## config.mk

```make
export PLATFORM = ihp-sg13g2
export DESIGN_NAME = bhr_update_ctrl
export DESIGN_NICKNAME = d
export VERILOG_FILES = /design/src/rtl/bhr_update_ctrl.sv
export SDC_FILE = /design/constraint.sdc
export NUM_CORES = 1
export LEC_CHECK = 0
export BUFFER_PORTS_ARGS = -buffer_cell sg13g2_buf_2
export CAP_MARGIN = 20
export CORE_MARGIN = 20
export CORE_UTILIZATION = 45
export DETAILED_ROUTE_END_ITERATION = 7
export GPL_TIMING_DRIVEN = 1
export PLACE_DENSITY = 0.78
export SETUP_SLACK_MARGIN = 0.4
export SLEW_MARGIN = 25
export SYNTH_ARGS = -nofsm -noshare
export SYNTH_HDL_FRONTEND = slang
export SYNTH_SLANG_ARGS = --single-unit
```

## constraint.sdc

```tcl
create_clock -name clk -period 1.55 [get_ports clk]
set_clock_uncertainty 0.1 [all_clocks]
set_input_delay 0.31 -clock clk [delete_from_list [all_inputs] [get_ports clk]]
set_output_delay 0.31 -clock clk [all_outputs]
set_load 0.05 [all_outputs]
```

## src/rtl/bhr_update_ctrl.sv

```systemverilog
// bhr_update_ctrl: global-history driver for a k-bit PHT predictor.
// Owns the speculative and architectural GHRs, supplies the PHT lookup index,
// tracks in-flight predicted branches in an in-order FIFO, and on in-order
// resolution issues the PHT counter update and repairs history on a mispredict.
// Ports:
//   clk, reset_n              clock, async active-low reset
//   pred_valid/taken/ready    fetch-side predicted-branch handshake
//   pht_index                 PHT lookup index (speculative history, comb)
//   res_valid/taken           resolution of the oldest in-flight branch
//   upd_valid/index/taken     registered PHT update strobe and payload
//   mispredict                registered redirect pulse
//   res_err                   registered pulse: resolve with nothing in flight
//   count                     in-flight entries
//   arch_ghr                  committed history
module bhr_update_ctrl #(
    parameter int unsigned K     = 4,
    parameter int unsigned DEPTH = 4
) (
    input  logic                       clk,
    input  logic                       reset_n,
    input  logic                       pred_valid,
    input  logic                       pred_taken,
    output logic                       pred_ready,
    output logic [K-1:0]               pht_index,
    input  logic                       res_valid,
    input  logic                       res_taken,
    output logic                       upd_valid,
    output logic [K-1:0]               upd_index,
    output logic                       upd_taken,
    output logic                       mispredict,
    output logic                       res_err,
    output logic [$clog2(DEPTH):0]     count,
    output logic [K-1:0]               arch_ghr
);

    localparam int unsigned PW = $clog2(DEPTH);
    localparam int unsigned CW = PW + 1;

    typedef struct packed {
        logic [K-1:0] idx;
        logic         taken;
    } entry_t;

    entry_t          fifo_mem [DEPTH];
    logic [PW-1:0]   wr_ptr;
    logic [PW-1:0]   rd_ptr;
    logic [K-1:0]    spec_ghr;

    logic            push;
    logic            pop;
    logic            mis;
    entry_t          head;

    // Full/empty come only from the registered count; no pop bypass.
    assign pred_ready = (count != CW'(DEPTH));
    assign pht_index  = spec_ghr;

    assign push = pred_valid && pred_ready;
    assign pop  = res_valid && (count != '0);
    assign head = fifo_mem[rd_ptr];
    assign mis  = pop && (head.taken != res_taken);

    // Entry storage; stale contents are harmless because count gates every read.
    always_ff @(posedge clk) begin
        if (push) begin
            fifo_mem[wr_ptr] <= '{idx: spec_ghr, taken: pred_taken};
        end
    end

    // Pointers, count and both histories. A mispredict flush overrides any
    // same-cycle push: the accepted entry is dropped and fetch re-sends it.
    always_ff @(posedge clk or negedge reset_n) begin
        if (!reset_n) begin
            wr_ptr   <= '0;
            rd_ptr   <= '0;
            count    <= '0;
            spec_ghr <= '0;
            arch_ghr <= '0;
        end else begin
            if (pop) begin
                arch_ghr <= {arch_ghr[K-2:0], res_taken};
            end
            if (mis) begin
                wr_ptr   <= '0;
                rd_ptr   <= '0;
                count    <= '0;
                spec_ghr <= {arch_ghr[K-2:0], res_taken};
            end else begin
                if (push) begin
                    wr_ptr   <= wr_ptr + PW'(1);
                    spec_ghr <= {spec_ghr[K-2:0], pred_taken};
                end
                if (pop) begin
                    rd_ptr <= rd_ptr + PW'(1);
                end
                count <= count + CW'(push) - CW'(pop);
            end
        end
    end

    // One-cycle registered event outputs; payload is zeroed when not updating.
    always_ff @(posedge clk or negedge reset_n) begin
        if (!reset_n) begin
            upd_valid  <= 1'b0;
            upd_index  <= '0;
            upd_taken  <= 1'b0;
            mispredict <= 1'b0;
            res_err    <= 1'b0;
        end else begin
            upd_valid  <= pop;
            upd_index  <= pop ? head.idx : '0;
            upd_taken  <= pop && res_taken;
            mispredict <= mis;
            res_err    <= res_valid && (count == '0);
        end
    end

endmodule

```

==> results of run 1 <==
[cell usage in the layout (no fill, tap or decap), drive strengths merged]
master and n:
buf 64, inv 9, nand3 2, xor2 1
a221oi 2, nand2 5, dfrbpq 43, nor2 8
and2 10, nand3b 2, mux2 26, a21o 1
a22oi 1, a21oi 7, xnor2 3, tiehi 20
nand2b 2, nor3 3, mux4 5, nor2b 2
o21ai 5, nor4 1, and4 1
[cell families (layout without fill, tap and decap cells)]
family                 Yosys count  after routing
flip-flops                      43             43
AND/OR/NAND/NOR                 36             36
multiplexers                    31             31
AO/OA/AOI/OAI                   16             16
buffers and inverters           11             73
XOR/XNOR                         4              4
other                            1             20
[registers in the layout (all words and copies together), names as in the netlist]
name,cells
arch_ghr,4
count,3
fifo_mem,20
mispredict,1
pht_index,4
rd_ptr,2
res_err,1
upd_index,4
upd_taken,1
upd_valid,1
wr_ptr,2
[power by group through the flow]
stage	clock network, W	logic [W]	registers, W
floorplan	0	0.000783	0.00268
global route	0.000517	0.00159	0.00248
CTS	0.000487	0.00137	0.00244
finish	0.000476	0.00149	0.00244
detailed placement	0	0.00132	0.00246
global placement	0	0.00129	0.00244
[metal layers]
metal	part of all wire	vias up	track usage
Metal1	-	677	-
Metal2	0.51	627	0.140
Metal3	0.43	66	0.0795
Metal4	0.062	0	0
Metal5	0	-	0
[what timing repair did]
action | in CTS | in global routing
setup buffers | 5 | 9
setup endpoints to repair | 9 | 40
pin swaps | 3 | 7
resized for setup | 5 | 18
[through the flow]
stage                     setup slack (ps)  utilization  instances
final                                  373        0.583        223
after global routing                   329        0.583        223
after CTS                              387        0.559        214
after detailed placement               204        0.529        194
after global placement                 233        0.529        194
after floorplan                        315            -        161
[worst reg2reg max path, delay by kind of cell, from the launching register on]
family / cells / stage delay (ps)
mux: 2 / 410
simple gates: 1 / 110
buf+inv: 1 / 100
flops: 1 / 200
xor+xnor: 1 / 140
[area by class of cell]
cell class	count	area [sq um]
clock buffer	10	138
clock inverter	5	27.2
fill	374	3030
inverter	4	29.0
multi-input combinational	87	1260
sequential	43	2120
tie	20	145
timing repair buffer	54	513
[worst min path at each step]
stage | start | to | slack [ps] | depth (start not counted)
after detailed placement | fifo_mem[2][2]$_DFFE_PP_ | fifo_mem[2][2]$_DFFE_PP_ | 210 | 1
after global routing | res_valid | res_err$_DFF_PN0_ | 180 | 2
after CTS | res_valid | res_err$_DFF_PN0_ | 160 | 2
final | res_valid | res_err$_DFF_PN0_ | 180 | 2
after global placement | arch_ghr[2]$_DFFE_PN0P_ | pht_index[3]$_DFFE_PN0P_ | 210 | 2
after floorplan | fifo_mem[0][0]$_DFFE_PP_ | fifo_mem[0][0]$_DFFE_PP_ | 200 | 1
==> reports/summary.txt, run 1 <==
Status = finished, final reports clean
Placed inst area = 3840 sq um
Mapped cell area = 3470 sq um
Synth area leaders = dfrbpq_1, mux2_1, mux4_1
Area share of and/or/nand/nor cells after synthesis = 0.0946
Setup_tns = 0 ps
Area growth syn-to-layout = 22.0%
Static Leak = 216 nW
Compound-Gate Fraction of Synth Area = 0.0481
# DRC = 0
CTS tree = done
Worst setup path start = rd_ptr[0]$_DFFE_PN0P_
Crit path largest cell delay = 260 ps
Tapcells = 0
Top FF cell, synth = dfrbpq_1
Post-DR wirelength/cell = 27.5 um
Routed vias = 1370
Number of global-route vias before repair = 1362
XOR/XNOR Fraction of Synth Area = 0.0167
CP max-delay cell = mux4_1
Global-route wire length before repair = 9.13 mm
Worst skew pair latency = 230 ps
Synth warn = 1
Die X = 128 um
Max Slew Vio Count = 0
Max frequency = 850 MHz
Int Power = 0.00315 W
Reg-to-reg critical path endpoint = pht_index[1]$_DFFE_PN0P_
Power Total = 0.00441 W
Number of vias per cell = 6.14
Ports = 26
Root Buffer Master = buf_4
Fraction of layout cells with a size suffix above 1 = 0.283
Cell family with most CP delay = multiplexers
Clock slew seen by the registers of the worst setup and hold paths = 40 ps
Synthesized flop and latch total = 43
Crit path launch type = register
Largest net degree at the start of global routing = 9
Metal2 WL = 3.14 mm
Crit path max fanout = 4
Post-synth top cells = dfrbpq_1, mux2_1, and2_1
CTS max path bufs = 2
Die area = 16300 sq um
Most frequent cell after synthesis = dfrbpq_1
Starting density of the core = 0.478
Area share of the largest cell type after synthesis = 0.607
Final setup vio count = 0
CP Cell Sequence = mux4_1 -> xnor2_1 -> nor2_2 -> buf_1 -> mux2_1
Metal3 WL = 2.61 mm
Crit share post-route = 0.759
Critical path capture point type = register
Comb pwr share = 0.338
Post-route design area = 4230 sq um
Starting DRC count in detailed routing = 84
Largest family of logic cells by synthesized area = multiplexers
Std-Cell Rows = 22
Core area = 7260 sq um
Cells after Synth = 142
Reg2reg path depth = 5
Clock Power Share = 0.108
Worst slew margin = 0.888
Min Tclk post-route = 1180 ps
Tot GR Track Use = 0.0531
Number of routed nets with antenna violations = 0
Sequential share of power = 0.554
Distinct cells, synth = 32
ANT cells = 0
Worst Tran Pin Value = 281 ps
DP Wirelength = 4.43 mm
Part of the Yosys area used for sequential elements = 0.607
Post-Route WL = 6.13 mm
P per Cell Area = 1040 nW/um^2
RePlAce Congestion = 0.486
WHS = 183 ps
Depth of the CTS H-tree = 3
Total grt overflow = 0
RSZ-0062 raised after global routing = true
Max Cap Viol = 0
Clk sink count = 43
IO buf count = 25
Critical Path RT = 1560 ps
Sw Share = 0.285
Die Ht = 128 um
Synth area leader = dfrbpq_1
Mux cell area share after synthesis = 0.191
Routed wl Metal4 = 382 um
Nets = 225
Total net switching power = 0.00126 W
Pins over their fanout limit = 0
Cts bufs inserted = 9
Antenna violations before repair = 0
Max rail drop VDD = 0.0161 V
Worst R2R Setup Slack = 370 ps
FF-to-FF Start = rd_ptr[0]$_DFFE_PN0P_
CTS Hold Buffers Added = 0
First-pass iteration count of the detailed router = 4
CP Depth = 5
Synth Area per Inst = 24.4 sq um
Worst hold path class = in -> reg
Endpoints failing hold = 0
CP Class = reg -> reg
Setup crit end = pht_index[1]$_DFFE_PN0P_
Worst EP arrival = 1190 ps
Crit path buffers/inverters = 1
Note: power is estimated with default switching activity, not from simulation.
==> run 2, diff against run 1 <==
Settings changed: ABC_AREA set to 1.
Clock period 1.55 ns to 1.15 ns, I/O delays scaled along.
==> run 2 against run 1 <==
Net effect:
- the flow now finishes with violations (setup timing)
- via count up 26%
- critical path depth up 4
- global-route usage up 0.57 points
- non-clock buffer count up 27
- die area up 2.4%
- sequential power up 35%
- final cell count up 44%
- power up 64%
==> reports/summary.txt, run 2 <==
Root Buffer Master = buf_4
Crit path max fanout = 7
RSZ-0062 raised after global routing = true
Commonest non-fill, non-tap cell in the layout = buf_1
Clock slew seen by the registers of the worst setup and hold paths = 50 ps
CP Class = reg -> reg
Synthesized flop and latch total = 43
CTS Hold Buffers Added = 0
Mapped cell area = 3590 sq um
Status = finished with violations
Largest register by flop count = fifo_mem
Post-synth top cells = dfrbpq_1, nand2_1, o21ai_1
Core area = 7380 sq um
Worst slew margin = 0.911
Inst Count DP = 275
DP Wirelength = 4.87 mm
Endpoints failing hold = 0
Failing checks = setup timing
Critical Path RT = 1140 ps
Nets = 325
Final setup vio count = 1
Worst skew pair latency = 230 ps
Max Cap Viol = 0
Ports = 26
WHS = 98.9 ps
Critical path capture point type = register
Tot GR Track Use = 0.0588
Area growth syn-to-layout = 44.7%
Number of vias per cell = 5.35
Cells after Synth = 215
Most frequent cells in the layout = buf_1, o21ai_1, nand2_2
Layout Cells excl Fill = 322
Crit share post-route = 1.00
Total grt overflow = 0
Starting density of the core = 0.486
CTS max path bufs = 2
Depth of the CTS H-tree = 3
Distinct cells, synth = 27
CP Cell Sequence = inv_8 -> nand2_2 -> nand3_1 -> nand2_1 -> nand2_1 -> nand3_1 -> buf_2 -> inv_8 -> nor3_2
Cts bufs inserted = 9
Area share of the largest cell type after synthesis = 0.586
Setup ws final = -2.56 ps
Pins over their fanout limit = 0
Die area = 16700 sq um
Min Tclk post-route = 1150 ps
First-pass iteration count of the detailed router = 4
Max Slew Vio Count = 0
Post-route design area = 5200 sq um
Max frequency = 868 MHz
Part of the Yosys area used for sequential elements = 0.586
Synth warn = 1
Routed vias = 1723
Post-Route WL = 7.16 mm
Largest net degree at the start of global routing = 9
Top FF cell, synth = dfrbpq_1
Worst EP arrival = 1150 ps
Die X = 129 um
RePlAce Congestion = 0.463
Antenna violations before repair = 0
Synth area leaders = dfrbpq_1, nand2_1, o21ai_1
Fraction of layout cells with a size suffix above 1 = 0.385
Worst Tran Pin Value = 224 ps
Global-route wire length before repair = 10.8 mm
# DRC = 0
Die Ht = 129 um
Clk sink count = 43
Crit path largest cell delay = 250 ps
CTS tree = done
ANT cells = 0
Crit path launch type = register
CP max-delay cell = dfrbpq_2
Starting DRC count in detailed routing = 100
P per Cell Area = 1390 nW/um^2
Post-DR wirelength/cell = 22.2 um
Placed inst area = 4150 sq um
Tapcells = 0
Number of global-route vias before repair = 1746
Worst hold path class = in -> reg
Max rail drop VDD = 0.0108 V
Number of routed nets with antenna violations = 0
Max FFs per register = 20
Static Leak = 191 nW
Std-Cell Rows = 22
Most frequent cell after synthesis = dfrbpq_1
Synth Area per Inst = 16.7 sq um
Synth area leader = dfrbpq_1
IO buf count = 25
==> run 2: cell types whose count changed after synthesis, sizes merged, moves of 6 or more <==
cell / change
a21oi: +8
and2: -10
inv: +21
mux2: -26
nand2: +43
nand2b: +6
nand3: +10
nor2: +7
o21ai: +23
==> run 2: cell type report <==
type / count / area (sq um)
fillers: 305 / 2180
inverters: 25 / 169
clock inverters: 5 / 27.2
multi-input cells: 139 / 1350
repair buffers: 81 / 1240
clock buffers: 9 / 131
tie cells: 20 / 145
flip-flops and latches: 43 / 2140
==> run 2: where the power goes <==
part,internal (W),switching (W)
combinational,0.00164,0.00166
clock,0.000301,0.000336
sequential,0.00298,0.000313
==> run 2: final timing paths <==
| kind | start | endpoint | slack [ps] | cells past startpoint |
|---|---|---|---|---|
| max | rd_ptr[0]$_DFFE_PN0P_ | count[0]$_DFF_PN0_ | -3 | 9 |
| min | res_taken | upd_taken$_DFF_PN0_ | 100 | 3 |
| max reg2reg | rd_ptr[0]$_DFFE_PN0P_ | count[0]$_DFF_PN0_ | -3 | 9 |
| min reg2reg | fifo_mem[2][3]$_DFFE_PP_ | fifo_mem[2][3]$_DFFE_PP_ | 200 | 2 |
| max in group asynchronous | reset_n | wr_ptr[0]$_DFFE_PN0P_ | 520 | 2 |
| min in group asynchronous | reset_n | res_err$_DFF_PN0_ | 140 | 1 |
==> run 2: what timing repair did <==
item,4_1_cts,5_1_grt
setup buffers,22,11
resized for setup,61,43
endpoints found under the setup margin,62,62
pin swaps,13,8
==> run 2: through the flow <==
step           TNS (ps)  power (W)   util  setup WS [ps]
5_1_grt           -1040    0.00761  0.704           -122
6_report          -2.56    0.00723  0.704          -2.56
3_3_place_gp      -12.8    0.00532  0.562          -8.78
3_5_place_dp      -78.9    0.00539  0.562          -26.1
2_1_floorplan     -2070    0.00483      -           -148
4_1_cts               0    0.00664  0.650           61.8
==> run 2: cells by family (layout without fill, tap and decap cells) <==
| family | after synthesis | after routing | synth area share |
|---|---|---|---|
| AO/OA/AOI/OAI | 44 | 44 | 0.115 |
| XOR/XNOR | 2 | 2 | 0.00808 |
| buffers and inverters | 32 | 120 | 0.0712 |
| flip-flops | 43 | 43 | 0.586 |
| other | 1 | 20 | 0.00202 |
| AND/OR/NAND/NOR | 93 | 93 | 0.217 |
==> run 2: critical path, delay by kind of cell (launching register included) <==
family                 cells  cell delay (ps)
buffers and inverters      3              230
DFF                        1              250
and+or+nand+nor            6              430
==> run 2: layer usage <==
| metal | global-route usage | routed length (um) | vias up |
|---|---|---|---|
| Metal4 | 0.00513 | 298 | 2 |
| Metal2 | 0.152 | 4100 | 755 |
| Metal1 | - | - | 916 |
| Metal5 | 0 | 3 | - |
| Metal3 | 0.0865 | 2760 | 50 |
==> run 3, diff against run 2 <==
Settings changed: CELL_PAD_IN_SITES_DETAIL_PLACEMENT set to 0, CELL_PAD_IN_SITES_GLOBAL_PLACEMENT set to 1, PLACE_DENSITY 0.78 to 0.92.
==> run 3 against run 2 <==
Net effect:
- the run still ends with setup timing unresolved
- clock-buffer cell count grew 2
- core utilization grew 4.8 points
- final cell count grew 8.4%
- clock power grew 4.1%
- sequential power is essentially flat
- non-clock buffer count grew 25
- critical endpoint is now pht_index[1]$_DFFE_PN0P_
- fmax shrank 5.4%
- power grew 7.2%
- worst hold slack gained 6.3 ps
- global-route usage grew 0.42 points
- setup slack lost 66 ps
==> reports/summary.txt, run 3 (synthesis results as in run 2) <==
Min Tclk post-route = 1220 ps
Status = finished with violations
Number of global-route vias before repair = 1817
Dpl ws = 0.694 ps
Max FFs per register = 20
Starting DRC count in detailed routing = 122
Ports = 26
Tot GR Track Use = 0.0629
Max Slew Vio Count = 0
Critical Path RT = 1160 ps
Sequential share of power = 0.425
P per Cell Area = 1400 nW/um^2
Metal2 WL = 4.90 mm
Routed wl Metal4 = 518 um
Die Ht = 129 um
Die area = 16700 sq um
Finished Core Util = 0.753
Comb pwr share = 0.490
RSZ-0062 raised after global routing = true
Cell family with most CP delay = simple AND/OR/NAND/NOR gates
Global-route wire length before repair = 11.4 mm
Core area = 7380 sq um
Std-Cell Rows = 22
# DRC = 0
CP Cell Sequence = nand2_1 -> nand3_1 -> nand2_1 -> nand2_1 -> nand3_1 -> buf_8 -> nand2_2 -> inv_2 -> nand2_2 -> nand3_1
Hold path cells = 3
IO buf count = 25
Endpoints failing hold = 0
Max Cap Viol = 0
Number of vias per cell = 5.63
Sw Share = 0.324
Post-DR wirelength/cell = 24.1 um
Filler instances = 268
Cts bufs inserted = 9
Commonest non-fill, non-tap cell in the layout = buf_1
Clock Power Share = 0.086
Post-Route WL = 8.42 mm
CP Depth = 10
Worst EP arrival = 1230 ps
Root Buffer Master = buf_4
FF/Latch Area = 2130 sq um
Setup ws final = -68.7 ps
ANT cells = 0
Starting density of the core = 0.486
Final setup vio count = 8
Max frequency = 821 MHz
CP Class = reg -> reg
Area growth syn-to-layout = 54.7%
Tapcells = 0
Failing checks = setup timing
Worst skew pair latency = 230 ps
Multi-input logic area = 1370 sq um
Largest net degree at the start of global routing = 9
Routed vias = 1966
Metal3 WL = 3.00 mm
Crit path max fanout = 8
Die X = 129 um
Total net switching power = 0.00251 W
Crit path largest cell delay = 240 ps
Max rail drop VDD = 0.0146 V
DP Wirelength = 4.58 mm
Total grt overflow = 0
Most frequent cells in the layout = buf_1, buf_8, nand2_2
CP max-delay cell = dfrbpq_2
Fraction of layout cells with a size suffix above 1 = 0.378
Inst Count DP = 275
Depth of the CTS H-tree = 3
Antenna violations before repair = 0
Int Power = 0.00524 W
CTS tree = done
Worst hold path class = in -> reg
Worst Tran Pin Value = 169 ps
Layout Cells excl Fill = 349
Clock slew seen by the registers of the worst setup and hold paths = 40 ps
Crit path launch type = register
CTS Hold Buffers Added = 0
Crit share post-route = 1.06
RePlAce Congestion = 0.469
First-pass iteration count of the detailed router = 4
Number of routed nets with antenna violations = 0
Static Leak = 178 nW
Reg2reg path depth = 10
Clk sink count = 43
CTS max path bufs = 2
Worst slew margin = 0.933
Pins over their fanout limit = 0
Nets = 350
Largest register by flop count = fifo_mem
Crit path buffers/inverters = 2
Critical path capture point type = register
run 3: cell types whose count changed in the layout (fill, tap and decap cells not counted), sizes merged:
cell / previous run / this run
buf: 90 / 117
run 3: worst reg2reg max path, stage by stage, from the launching register on:
cell,delay (ps)
dfrbpq_2,240
nand2_1,80
nand3_1,90
nand2_1,100
nand2_1,50
nand3_1,130
buf_8,130
nand2_2,60
inv_2,40
nand2_2,30
nand3_1,60
run 3: final cells by class:
cell class | instances | area share
clock buffers | 11 | 0.0261
clock inverters | 5 | 0.00490
inverters | 25 | 0.0307
multi-input cells | 139 | 0.247
flip-flops and latches | 43 | 0.384
tie cells | 20 | 0.0261
repair buffers | 106 | 0.281
run 3: through the flow:
step	hold slack [ps]	TNS, ps	power (W)	area, sq um
6_report	105	-360	0.00776	5560
5_1_grt	92.0	-1600	0.00810	5560
3_5_place_dp	180	0	0.00535	4120
4_1_cts	89.7	0	0.00705	5160
3_3_place_gp	176	0	0.00531	4120
2_1_floorplan	166	-2070	0.00483	3850
run 3: final timing paths:
path                                          startpoint                        to  slack (ps)
min in group asynchronous                        reset_n     wr_ptr[1]$_DFFE_PN0P_         150
worst max register to register     rd_ptr[0]$_DFFE_PN0P_  pht_index[1]$_DFFE_PN0P_         -70
max in group asynchronous                        reset_n    upd_index[0]$_DFF_PN0_         560
worst min-delay path                           res_valid         res_err$_DFF_PN0_         110
worst min register to register  fifo_mem[0][2]$_DFFE_PP_  fifo_mem[0][2]$_DFFE_PP_         190
worst max-delay path               rd_ptr[0]$_DFFE_PN0P_  pht_index[1]$_DFFE_PN0P_         -70
run 3: layer usage:
layer	track usage	up-vias	share of wire
Metal2	0.168	923	0.58
Metal3	0.0900	77	0.36
Metal5	0	-	0
Metal1	-	966	-
Metal4	0.00342	0	0.062
run 3: power groups by stage:
| stage | sequential [W] | clock, W | combinational, W |
|---|---|---|---|
| after floorplan | 0.00362 | 0 | 0.00120 |
| after global routing | 0.00333 | 0.000735 | 0.00404 |
| final | 0.00329 | 0.000663 | 0.00380 |
| after global placement | 0.00323 | 0 | 0.00208 |
| after detailed placement | 0.00324 | 0 | 0.00211 |
| after CTS | 0.00326 | 0.000679 | 0.00311 |
run 3: timing repair:
action	CTS	global route
setup endpoints to repair	62	63
setup buffers	38	20
gates resized for setup	88	33
pin swaps	7	12
